File: src/rtl/mem_access_unit.sv
// rtl/mem_access_unit.sv - load/store stage: request/ack data-memory access with lane steering and timeout
module mem_access_unit #(
  parameter int TIMEOUT = 16,
  parameter int CNT_W   = 5
) (
  input  logic        clk,
  input  logic        reset,
  input  logic        valid_i,
  input  logic        memwrite,
  input  logic [1:0]  memsize,
  input  logic        memsigned,
  input  logic [31:0] addr,
  input  logic [31:0] wdata,
  output logic [31:0] rdata,
  output logic        stall,
  output logic        misalign,
  output logic        bus_err,
  output logic        bus_req,
  output logic        bus_we,
  output logic [31:0] bus_addr,
  output logic [3:0]  bus_be,
  output logic [31:0] bus_wdata,
  input  logic [31:0] bus_rdata,
  input  logic        bus_ack
);

  typedef enum logic [1:0] {IDLE, REQ, DONE, ERR} state_t;

  localparam logic [CNT_W-1:0] TIMEOUT_CNT = CNT_W'(TIMEOUT);

  state_t            state, state_next;
  logic [CNT_W-1:0]  cnt;
  logic [1:0]        off_q, size_q;
  logic              signed_q;
  logic              misaligned, start, timeout_hit;
  logic [3:0]        be_calc;
  logic [31:0]       wdata_calc, shifted, load_val;

  always_comb begin
    misaligned = (memsize == 2'b11)
               | ((memsize == 2'b01) & addr[0])
               | ((memsize == 2'b10) & (addr[1:0] != 2'b00));
    start       = (state == IDLE) & valid_i & ~misaligned;
    timeout_hit = (cnt + 1'b1) == TIMEOUT_CNT;
  end

  always_comb begin
    be_calc    = 4'b1111;
    wdata_calc = wdata;
    case (memsize)
      2'b00: begin
        be_calc    = 4'b0001 << addr[1:0];
        wdata_calc = {4{wdata[7:0]}};
      end
      2'b01: begin
        be_calc    = addr[1] ? 4'b1100 : 4'b0011;
        wdata_calc = {2{wdata[15:0]}};
      end
      default: ;
    endcase
  end

  // The selected lane is brought down to bit 0 before extension.
  always_comb begin
    shifted = bus_rdata >> {off_q, 3'b000};
    case (size_q)
      2'b00:   load_val = {{24{signed_q & shifted[7]}}, shifted[7:0]};
      2'b01:   load_val = {{16{signed_q & shifted[15]}}, shifted[15:0]};
      default: load_val = shifted;
    endcase
  end

  always_ff @(posedge clk) begin
    if (reset) state <= IDLE;
    else       state <= state_next;
  end

  always_comb begin
    state_next = state;
    case (state)
      IDLE: if (start) state_next = REQ;
      REQ: begin
        if (bus_ack)          state_next = DONE;
        else if (timeout_hit) state_next = ERR;
      end
      DONE:    state_next = IDLE;
      ERR:     state_next = IDLE;
      default: state_next = IDLE;
    endcase
  end

  always_comb begin
    bus_req  = (state == REQ);
    bus_err  = (state == ERR);
    stall    = start | (state == REQ);
    misalign = (state == IDLE) & valid_i & misaligned;
  end

  // Bus fields are captured on IDLE->REQ so they stay stable for the whole request.
  always_ff @(posedge clk) begin
    if (reset) begin
      cnt       <= '0;
      rdata     <= '0;
      bus_we    <= 1'b0;
      bus_addr  <= '0;
      bus_be    <= '0;
      bus_wdata <= '0;
      off_q     <= '0;
      size_q    <= '0;
      signed_q  <= 1'b0;
    end else if (start) begin
      cnt       <= '0;
      bus_we    <= memwrite;
      bus_addr  <= {addr[31:2], 2'b00};
      bus_be    <= be_calc;
      bus_wdata <= wdata_calc;
      off_q     <= addr[1:0];
      size_q    <= memsize;
      signed_q  <= memsigned;
    end else if (state == REQ) begin
      if (bus_ack) begin
        if (!bus_we) rdata <= load_val;
      end else begin
        cnt <= cnt + 1'b1;
        if (timeout_hit) rdata <= '0;
      end
    end
  end

endmodule

File: config.mk
export PLATFORM = ihp-sg13g2
export DESIGN_NAME = mem_access_unit
export DESIGN_NICKNAME = d
export VERILOG_FILES = /design/src/rtl/mem_access_unit.sv
export SDC_FILE = /design/constraint.sdc
export NUM_CORES = 1
export LEC_CHECK = 0
export BUFFER_PORTS_ARGS = -buffer_cell sg13g2_buf_4
export CAP_MARGIN = 20
export CORE_AREA = 18 18 166 198
export CTS_BUF_LIST = sg13g2_buf_4
export DETAILED_ROUTE_END_ITERATION = 7
export DIE_AREA = 0 0 184 216
export PLACE_DENSITY = 0.65
export SLEW_MARGIN = 20
export SYNTH_ARGS = -nofsm -noshare
export SYNTH_HDL_FRONTEND = slang
export SYNTH_SLANG_ARGS = --single-unit
File: constraint.sdc
create_clock -name clk -period 2 [get_ports clk]
set_clock_uncertainty 0.15 [all_clocks]
set_input_delay 0.4 -clock clk [delete_from_list [all_inputs] [get_ports clk]]
set_output_delay 0.4 -clock clk [all_outputs]
set_load 0.02 [all_outputs]
==> summary.md, run 1 <==
| Metric | Value |
|---|---|
| Horiz. Die Dim | `184 microns` |
| Pwr Total | `4.57 mW` |
| Fmax | `591 MHz` |
| Inserted Clock Buffers | `17` |
| P_leak | `814 nW` |
| Worst setup EP type | `output pin` |
| Crit-path max cell delay | `0.21 ns` |
| Row count | `47` |
| Largest family of logic cells by synthesized area | `simple AND/OR/NAND/NOR gates` |
| Clock sink total | `111` |
| Type of origin of the critical path | `register` |
| CP Data Required Time | `1.45 ns` |
| Depth of the CTS H-tree | `4` |
| Post-synthesis sequential area ratio | `52.7%` |
| Avg Inst Size Synth | `15.9 sq um` |
| Critical path arrival | `1.14 ns` |
| Tapcells inserted | `0` |
| Worst Hold Class | `in -> reg` |
| Status | `finished with violations` |
| Max-fanout violation count | `1` |
| Post-synthesis instance area | `10300 sq um` |
| RePlAce Congestion | `0.557` |
| Pre-antenna DRT Iters | `4` |
| Final count of hold timing violations | `0` |
| Vias/cell | `5.19` |
| CTS resizes | `0` |
| Initial drt markers | `223` |
| Clk Latency, worst-skew pair | `0.31 ns` |
| Core Region | `26200 sq um` |
| Largest net degree at the start of global routing | `17` |
| Register bit count reported by yosys | `111` |
| Clock tree buffer depth | `2` |
| Mux cell area share after synthesis | `5.10%` |
| Post-CTS Hold Buffers | `0` |
| CTS tree | `done` |
| Vias after detailed routing | `5168` |
| Final Cycle Share | `84.6%` |
| Total GRT Usage | `8.73%` |
| Die area | `39700 sq um` |
| Setup violators final | `0` |
| Most frequent cells in the layout | `buf_4 (224), nand2_1 (154), dfrbpq_1 (111), tiehi (111), a21oi_1 (90)` |
| Slowest CP cell | `dfrbpq_1` |
| Die Span Y | `216 microns` |
| Worst Path Max Fanout | `6` |
| Initial antenna violation count | `0` |
| Critical path class | `reg -> out` |
| Final setup TNS | `0 ns` |
| Final HPWL DP | `21.6 mm` |
| First-pass GRT wire length | `38.8 mm` |
| RSZ-0062 raised after global routing | `false` |
| Area added between synthesis and finish | `40.3%` |
| CP Cell Sequence | `nor3_1, nand2b_1, nand2_1, buf_4` |
| FILL cells | `1502` |
| # IOs | `209` |
| PwrDens | `316 nW/um^2` |
| Synth top area share | `52.7%` |
| Vias in the first global route | `5496` |
| Starting density of the core | `39.4%` |
| Xor-xnor portion of the synthesized cell area | `0.844%` |
| Leading cell type in the layout, fill and taps excluded | `buf_4` |
| Worst VDD drop | `7.29 mV` |
| Clock Root Buffer | `buf_4` |
| Nets@finish | `1101` |
| Diode count | `0` |
| Clock slew at reported path FFs | `0.05 ns` |
| Post-synthesis compound-gate area fraction | `12.6%` |
| Setup bufs post-CTS | `0` |
| GR Overflow Total | `0` |
| Detailed-route DRC error count | `0` |
| Relative slew slack | `83.3%` |
| Post-synth cell types | `31` |
| Syn Inst Count | `648` |
| Final wirelength | `25.7 mm` |
| Total number of yosys warnings | `1` |
| Multi-input gate area | `4290 sq um` |
| Seq. cell area | `5440 sq um` |
| Routed WL per cell | `25.8 microns` |
| Worst slew pin tran | `0.420 ns` |
| Maxcap violations | `0` |
| Crit path max-delay family | `simple AND/OR/NAND/NOR gates` |
| Max-slew violation count | `0` |
| Top cells by area, synth | `dfrbpq_1 (53%), nand2_1 (11%), a21oi_1 (7.9%)` |
| Layout cell share with drive strength beyond 1 | `24.2%` |
| Min cycle time layout | `1.69 ns` |
| Simple-gate share of the synthesized area | `23.1%` |
| Bufs and invs on worst path | `1` |
| Count of buffers from port buffering | `206` |
| Post-synth top area cell | `dfrbpq_1` |
| Failing checks | `max-fanout violations` |
| Final ANT Viol Nets | `0` |
[power breakdown]
| part | internal (mW) | switching [mW] |
|---|---|---|
| Sequential | 3.10 | 0.0363 |
| Clock | 0.313 | 0.482 |
| Combinational | 0.315 | 0.323 |
| Total | 3.73 | 0.840 |
[flip-flops by register name (all words and copies together), names as in the netlist]
name,cells
state,2
signed_q,1
bus_we,1
off_q,2
bus_wdata,32
bus_be,4
rdata,32
cnt,5
size_q,2
bus_addr,30
[final cells by class]
cell class | count | share of cell area (%)
Inverter | 8 | 0.301
Sequential cell | 111 | 37.6
Tie cell | 113 | 5.67
Clock buffer | 17 | 1.71
Timing Repair Buffer | 277 | 25.0
Clock inverter | 1 | 0.0376
Multi-Input combinational cell | 469 | 29.7
[synth_stat cells]
cell and instances:
and2_1 12, nor2b_1 17, nand4_1 1, buf_1 31, nand3b_1 8, nor2_2 1, and4_1 1, nor4_2 2
nand3_1 10, a22oi_1 16, nor3_1 31, nand2b_2 1, buf_2 20, nand2_1 154, nor2_1 49, or4_1 1
tielo 1, a21oi_1 90, xor2_1 4, o21ai_1 32, nand2b_1 5, buf_8 2, buf_4 5, mux2_1 29
a221oi_1 1, or2_1 1, tiehi 1, inv_1 8, dfrbpq_1 111, xnor2_1 2, nor2b_2 1
[worst min-delay path: stages]
cell and delay [ns]:
buf_4 0.06, nand2_1 0.03, a21oi_1 0.04
[metrics by stage]
step | setup WS [ns] | area, sq um | utilization (%) | hold WS (ns) | cells
after floorplan | 0.371 | 11100 | - | 0.128 | 759
after global placement | 0.312 | 14200 | 54.3 | 0.128 | 978
after detailed placement | 0.306 | 14200 | 54.3 | 0.132 | 978
after CTS | 0.253 | 14500 | 55.3 | 0.0836 | 996
after global routing | 0.121 | 14500 | 55.3 | 0.0546 | 996
final | 0.308 | 14500 | 55.3 | 0.104 | 996
[path summary, 6_finish.rpt]
path         startpoint           to  slack (ns)  depth (start not counted)
max            state[0]        stall        0.31                          4
min             addr[3]  bus_addr[3]        0.10                          3
max reg2reg    off_q[0]    rdata[13]        0.41                          7
min reg2reg   rdata[11]    rdata[11]        0.14                          2
[logic make-up (layout without fill, tap and decap cells)]
family / after synthesis / after routing
XOR/XNOR: 6 / 6
multiplexers: 29 / 29
flip-flops: 111 / 111
AO/OA/AOI/OAI: 139 / 139
AND/OR/NAND/NOR: 295 / 295
other: 2 / 113
buffers and inverters: 66 / 303
[metal layers]
layer	part of all wire [%]	track usage (%)	routed length [microns]
Metal2	53	22.0	13600
Metal5	0	0	0
Metal3	45	13.7	11500
Metal4	2.1	0.0771	551
Power figures use the tool's default switching activity.
==> run 2: changes to the inputs <==
--- a/config.mk
+++ b/config.mk
@@ -11,7 +11,7 @@
 export CTS_BUF_LIST = sg13g2_buf_4
 export DETAILED_ROUTE_END_ITERATION = 7
 export DIE_AREA = 0 0 184 216
-export PLACE_DENSITY = 0.65
+export PLACE_DENSITY = 0.68
 export SLEW_MARGIN = 20
 export SYNTH_ARGS = -nofsm -noshare
 export SYNTH_HDL_FRONTEND = slang
==> constraint.sdc (replaced) <==
create_clock -name clk -period 1.53 [get_ports clk]
set_clock_uncertainty 0.15 [all_clocks]
set_input_delay 0.306 -clock clk [delete_from_list [all_inputs] [get_ports clk]]
set_output_delay 0.306 -clock clk [all_outputs]
set_load 0.02 [all_outputs]
==> summary.md, run 2 (synthesis results as in run 1) <==
| Metric | Value |
|---|---|
| Starting density of the core | `39.4% (unchanged)` |
| Routed length on Metal4 | `467 microns (was 551 microns)` |
| Final Cycle Share | `92.8%` |
| Detailed-route DRC error count | `0 (unchanged)` |
| Layout Cells excl Fill | `1033 (was 996)` |
| Worst Reg-to-Reg Cells | `7 (unchanged)` |
| Worst Hold Class | `in -> reg (unchanged)` |
| Clock slew at reported path FFs | `0.05 ns (about the same)` |
| Row count | `47 (unchanged)` |
| Clock tree buffer depth | `2 (unchanged)` |
| Vias/cell | `5.21 (was 5.19)` |
| WP depth | `4 (unchanged)` |
| Core Region | `26200 sq um (unchanged)` |
| Min-Delay Endpoint | `bus_addr[25] (was bus_addr[3])` |
| Vias after detailed routing | `5381 (was 5168)` |
| Critical path arrival | `0.96 ns (was 1.14 ns)` |
| Maxcap violations | `0 (unchanged)` |
| Clk Latency, worst-skew pair | `0.30 ns (was 0.31 ns)` |
| GR Overflow Total | `0 (unchanged)` |
| Pre-antenna DRT Iters | `4 (unchanged)` |
| Horiz. Die Dim | `184 microns (unchanged)` |
| Crit path max-delay family | `simple AND/OR/NAND/NOR gates (unchanged)` |
| Area added between synthesis and finish | `44.9% (was 40.3%)` |
| Vias in the first global route | `5734 (was 5496)` |
| Clock sink total | `111 (unchanged)` |
| Bufs and invs on worst path | `2 (was 1)` |
| Initial antenna violation count | `0 (unchanged)` |
| Depth of the CTS H-tree | `4 (unchanged)` |
| Diode count | `0 (unchanged)` |
| Inserted Clock Buffers | `17 (unchanged)` |
| Worst Path Max Fanout | `3 (was 6)` |
| Clock Root Buffer | `buf_4 (unchanged)` |
| Nets@finish | `1138 (was 1101)` |
| PwrDens | `403 nW/um^2 (was 316 nW/um^2)` |
| CP Cell Sequence | `nor3_2, buf_1, and2_1, buf_4 (was nor3_1, nand2b_1, nand2_1, buf_4)` |
| Worst setup EP type | `output pin (unchanged)` |
| R2R setup slack | `0.11 ns (was 0.41 ns)` |
| R2r startpoint | `state[1] (was off_q[0])` |
| Final HPWL DP | `21.8 mm (was 21.6 mm)` |
| Total GRT Usage | `8.85% (was 8.73%)` |
| Final count of hold timing violations | `0 (unchanged)` |
| Worst slew pin tran | `0.378 ns (was 0.420 ns)` |
| Most frequent cells in the layout | `buf_4 (224), nand2_1 (153), tiehi (111) (was buf_4 (224), nand2_1 (154), dfrbpq_1 (111), tiehi (111), a21oi_1 (90))` |
| RSZ-0062 raised after global routing | `true (was false)` |
| Largest net degree at the start of global routing | `17 (unchanged)` |
| Die area | `39700 sq um (unchanged)` |
| First-pass GRT wire length | `39.8 mm (was 38.8 mm)` |
| Initial drt markers | `224 (was 223)` |
| Failing checks | `max-fanout violations (unchanged)` |
| Leading cell type in the layout, fill and taps excluded | `buf_4 (unchanged)` |
| Status | `finished with violations (unchanged)` |
| Final WS setup | `0.110 ns (was 0.308 ns)` |
| Routed WL per cell | `25.6 microns (was 25.8 microns)` |
| Cells after DPL | `989 (was 978)` |
| # IOs | `209 (unchanged)` |
| DR WL Metal3 | `11.9 mm (was 11.5 mm)` |
| Count of buffers from port buffering | `206 (unchanged)` |
| Setup violators final | `0 (unchanged)` |
| Pre-CTS setup slack | `-0.0864 ns (was 0.306 ns)` |
| Die Span Y | `216 microns (unchanged)` |
| Hold depth | `3 (unchanged)` |
| Slowest CP cell | `dfrbpq_2 (was dfrbpq_1)` |
| Crit-path max cell delay | `0.21 ns (about the same)` |
| Max-fanout violation count | `1 (unchanged)` |
| P_leak | `793 nW (was 814 nW)` |
| Fmax | `704 MHz` |
| Hold Crit Start | `addr[25] (was addr[3])` |
| FILL cells | `1470 (was 1502)` |
| Relative slew slack | `84.9% (was 83.3%)` |
| Final ANT Viol Nets | `0 (unchanged)` |
| Min cycle time layout | `1.42 ns` |
| Worst VDD drop | `7.68 mV (was 7.29 mV)` |
| Final wirelength | `26.5 mm (was 25.7 mm)` |
| RePlAce Congestion | `0.573 (was 0.557)` |
| Max-slew violation count | `0 (unchanged)` |
| Worst reg2reg endpoint | `rdata[17] (was rdata[13])` |
| Tapcells inserted | `0 (unchanged)` |
| DRT Metal2 WL | `14.1 mm (was 13.6 mm)` |
| Critical path class | `reg -> out (unchanged)` |
| CP Data Required Time | `1.07 ns (was 1.45 ns)` |
| Type of origin of the critical path | `register (unchanged)` |
| Largest registers | `bus_wdata x32, rdata x32, bus_addr x30 (unchanged)` |
| Layout cell share with drive strength beyond 1 | `24.0% (was 24.2%)` |
| CTS tree | `done (unchanged)` |
| Final setup TNS | `0 ns (unchanged)` |
[run 2: changes by cell type in the layout (fill, tap and decap cells not counted)]
cell           previous run  this run
dfrbpq_2                  0         2
dlygate4sd3_1             0        24
nor3_2                    0         1
nor3_1                   31        30
buf_2                     6        11
nand2_1                 154       153
dfrbpq_1                111       109
buf_8                     6         4
buf_1                    58        68
nand2_2                   0         1
[run 2: worst max-delay path by stage]
stage / from / end / slack (ns)
2_1_floorplan: addr[0] / stall / 0.09
3_3_place_gp: valid_i / bus_we / -0.06
3_5_place_dp: valid_i / bus_wdata[12] / -0.09
4_1_cts: state[0] / stall / 0.006
5_1_grt: state[1] / stall / -0.002
6_report: state[1] / misalign / 0.11
[run 2: area by class of cell]
class / instances / area, sq um / share of cell area (%)
timing repair buffer: 314 / 4080 / 27.3
inverter: 8 / 43.5 / 0.291
tie: 113 / 820 / 5.49
clock buffer: 17 / 247 / 1.65
clock inverter: 1 / 5.44 / 0.0364
multi-input combinational: 469 / 4310 / 28.8
sequential: 111 / 5440 / 36.4
[run 2: power by group]
part | internal (mW) | switching, mW
combinational | 0.445 | 0.436
sequential | 4.06 | 0.0514
clock | 0.410 | 0.617
total | 4.91 | 1.10
[run 2: routing by layer]
layer   vias up  track usage [%]  part of all wire [%]
Metal5        -                0                     0
Metal4        0           0.0440                   1.8
Metal3       68             14.1                    45
Metal2     2404             22.0                    53
Metal1     2909                -                     -
[run 2: repair_timing]
item,CTS,global route
pin swaps,0,2
hold buffers,0,24
resized for setup,1,4
setup endpoints to repair,2,6
hold endpoints to repair,0,24
setup buffers,1,1
cloned,0,0
[run 2: metrics by stage]
step / power [mW] / hold slack, ns / area (sq um) / utilization [%]
2_1_floorplan: 4.57 / 0.128 / 11100 / -
3_3_place_gp: 5.00 / 0.128 / 14300 / 54.5
3_5_place_dp: 5.00 / 0.130 / 14300 / 54.5
4_1_cts: 6.02 / 0.000938 / 14500 / 55.5
5_1_grt: 6.25 / -0.000542 / 14900 / 57.1
6_report: 6.02 / 0.0257 / 14900 / 57.1
[run 2: worst register-to-register path, delay by kind of cell, from the launching register on]
family	cells	stage delay [ns]
simple gates	3	0.45
buf+inv	2	0.28
flops	1	0.21
compound gates	2	0.22
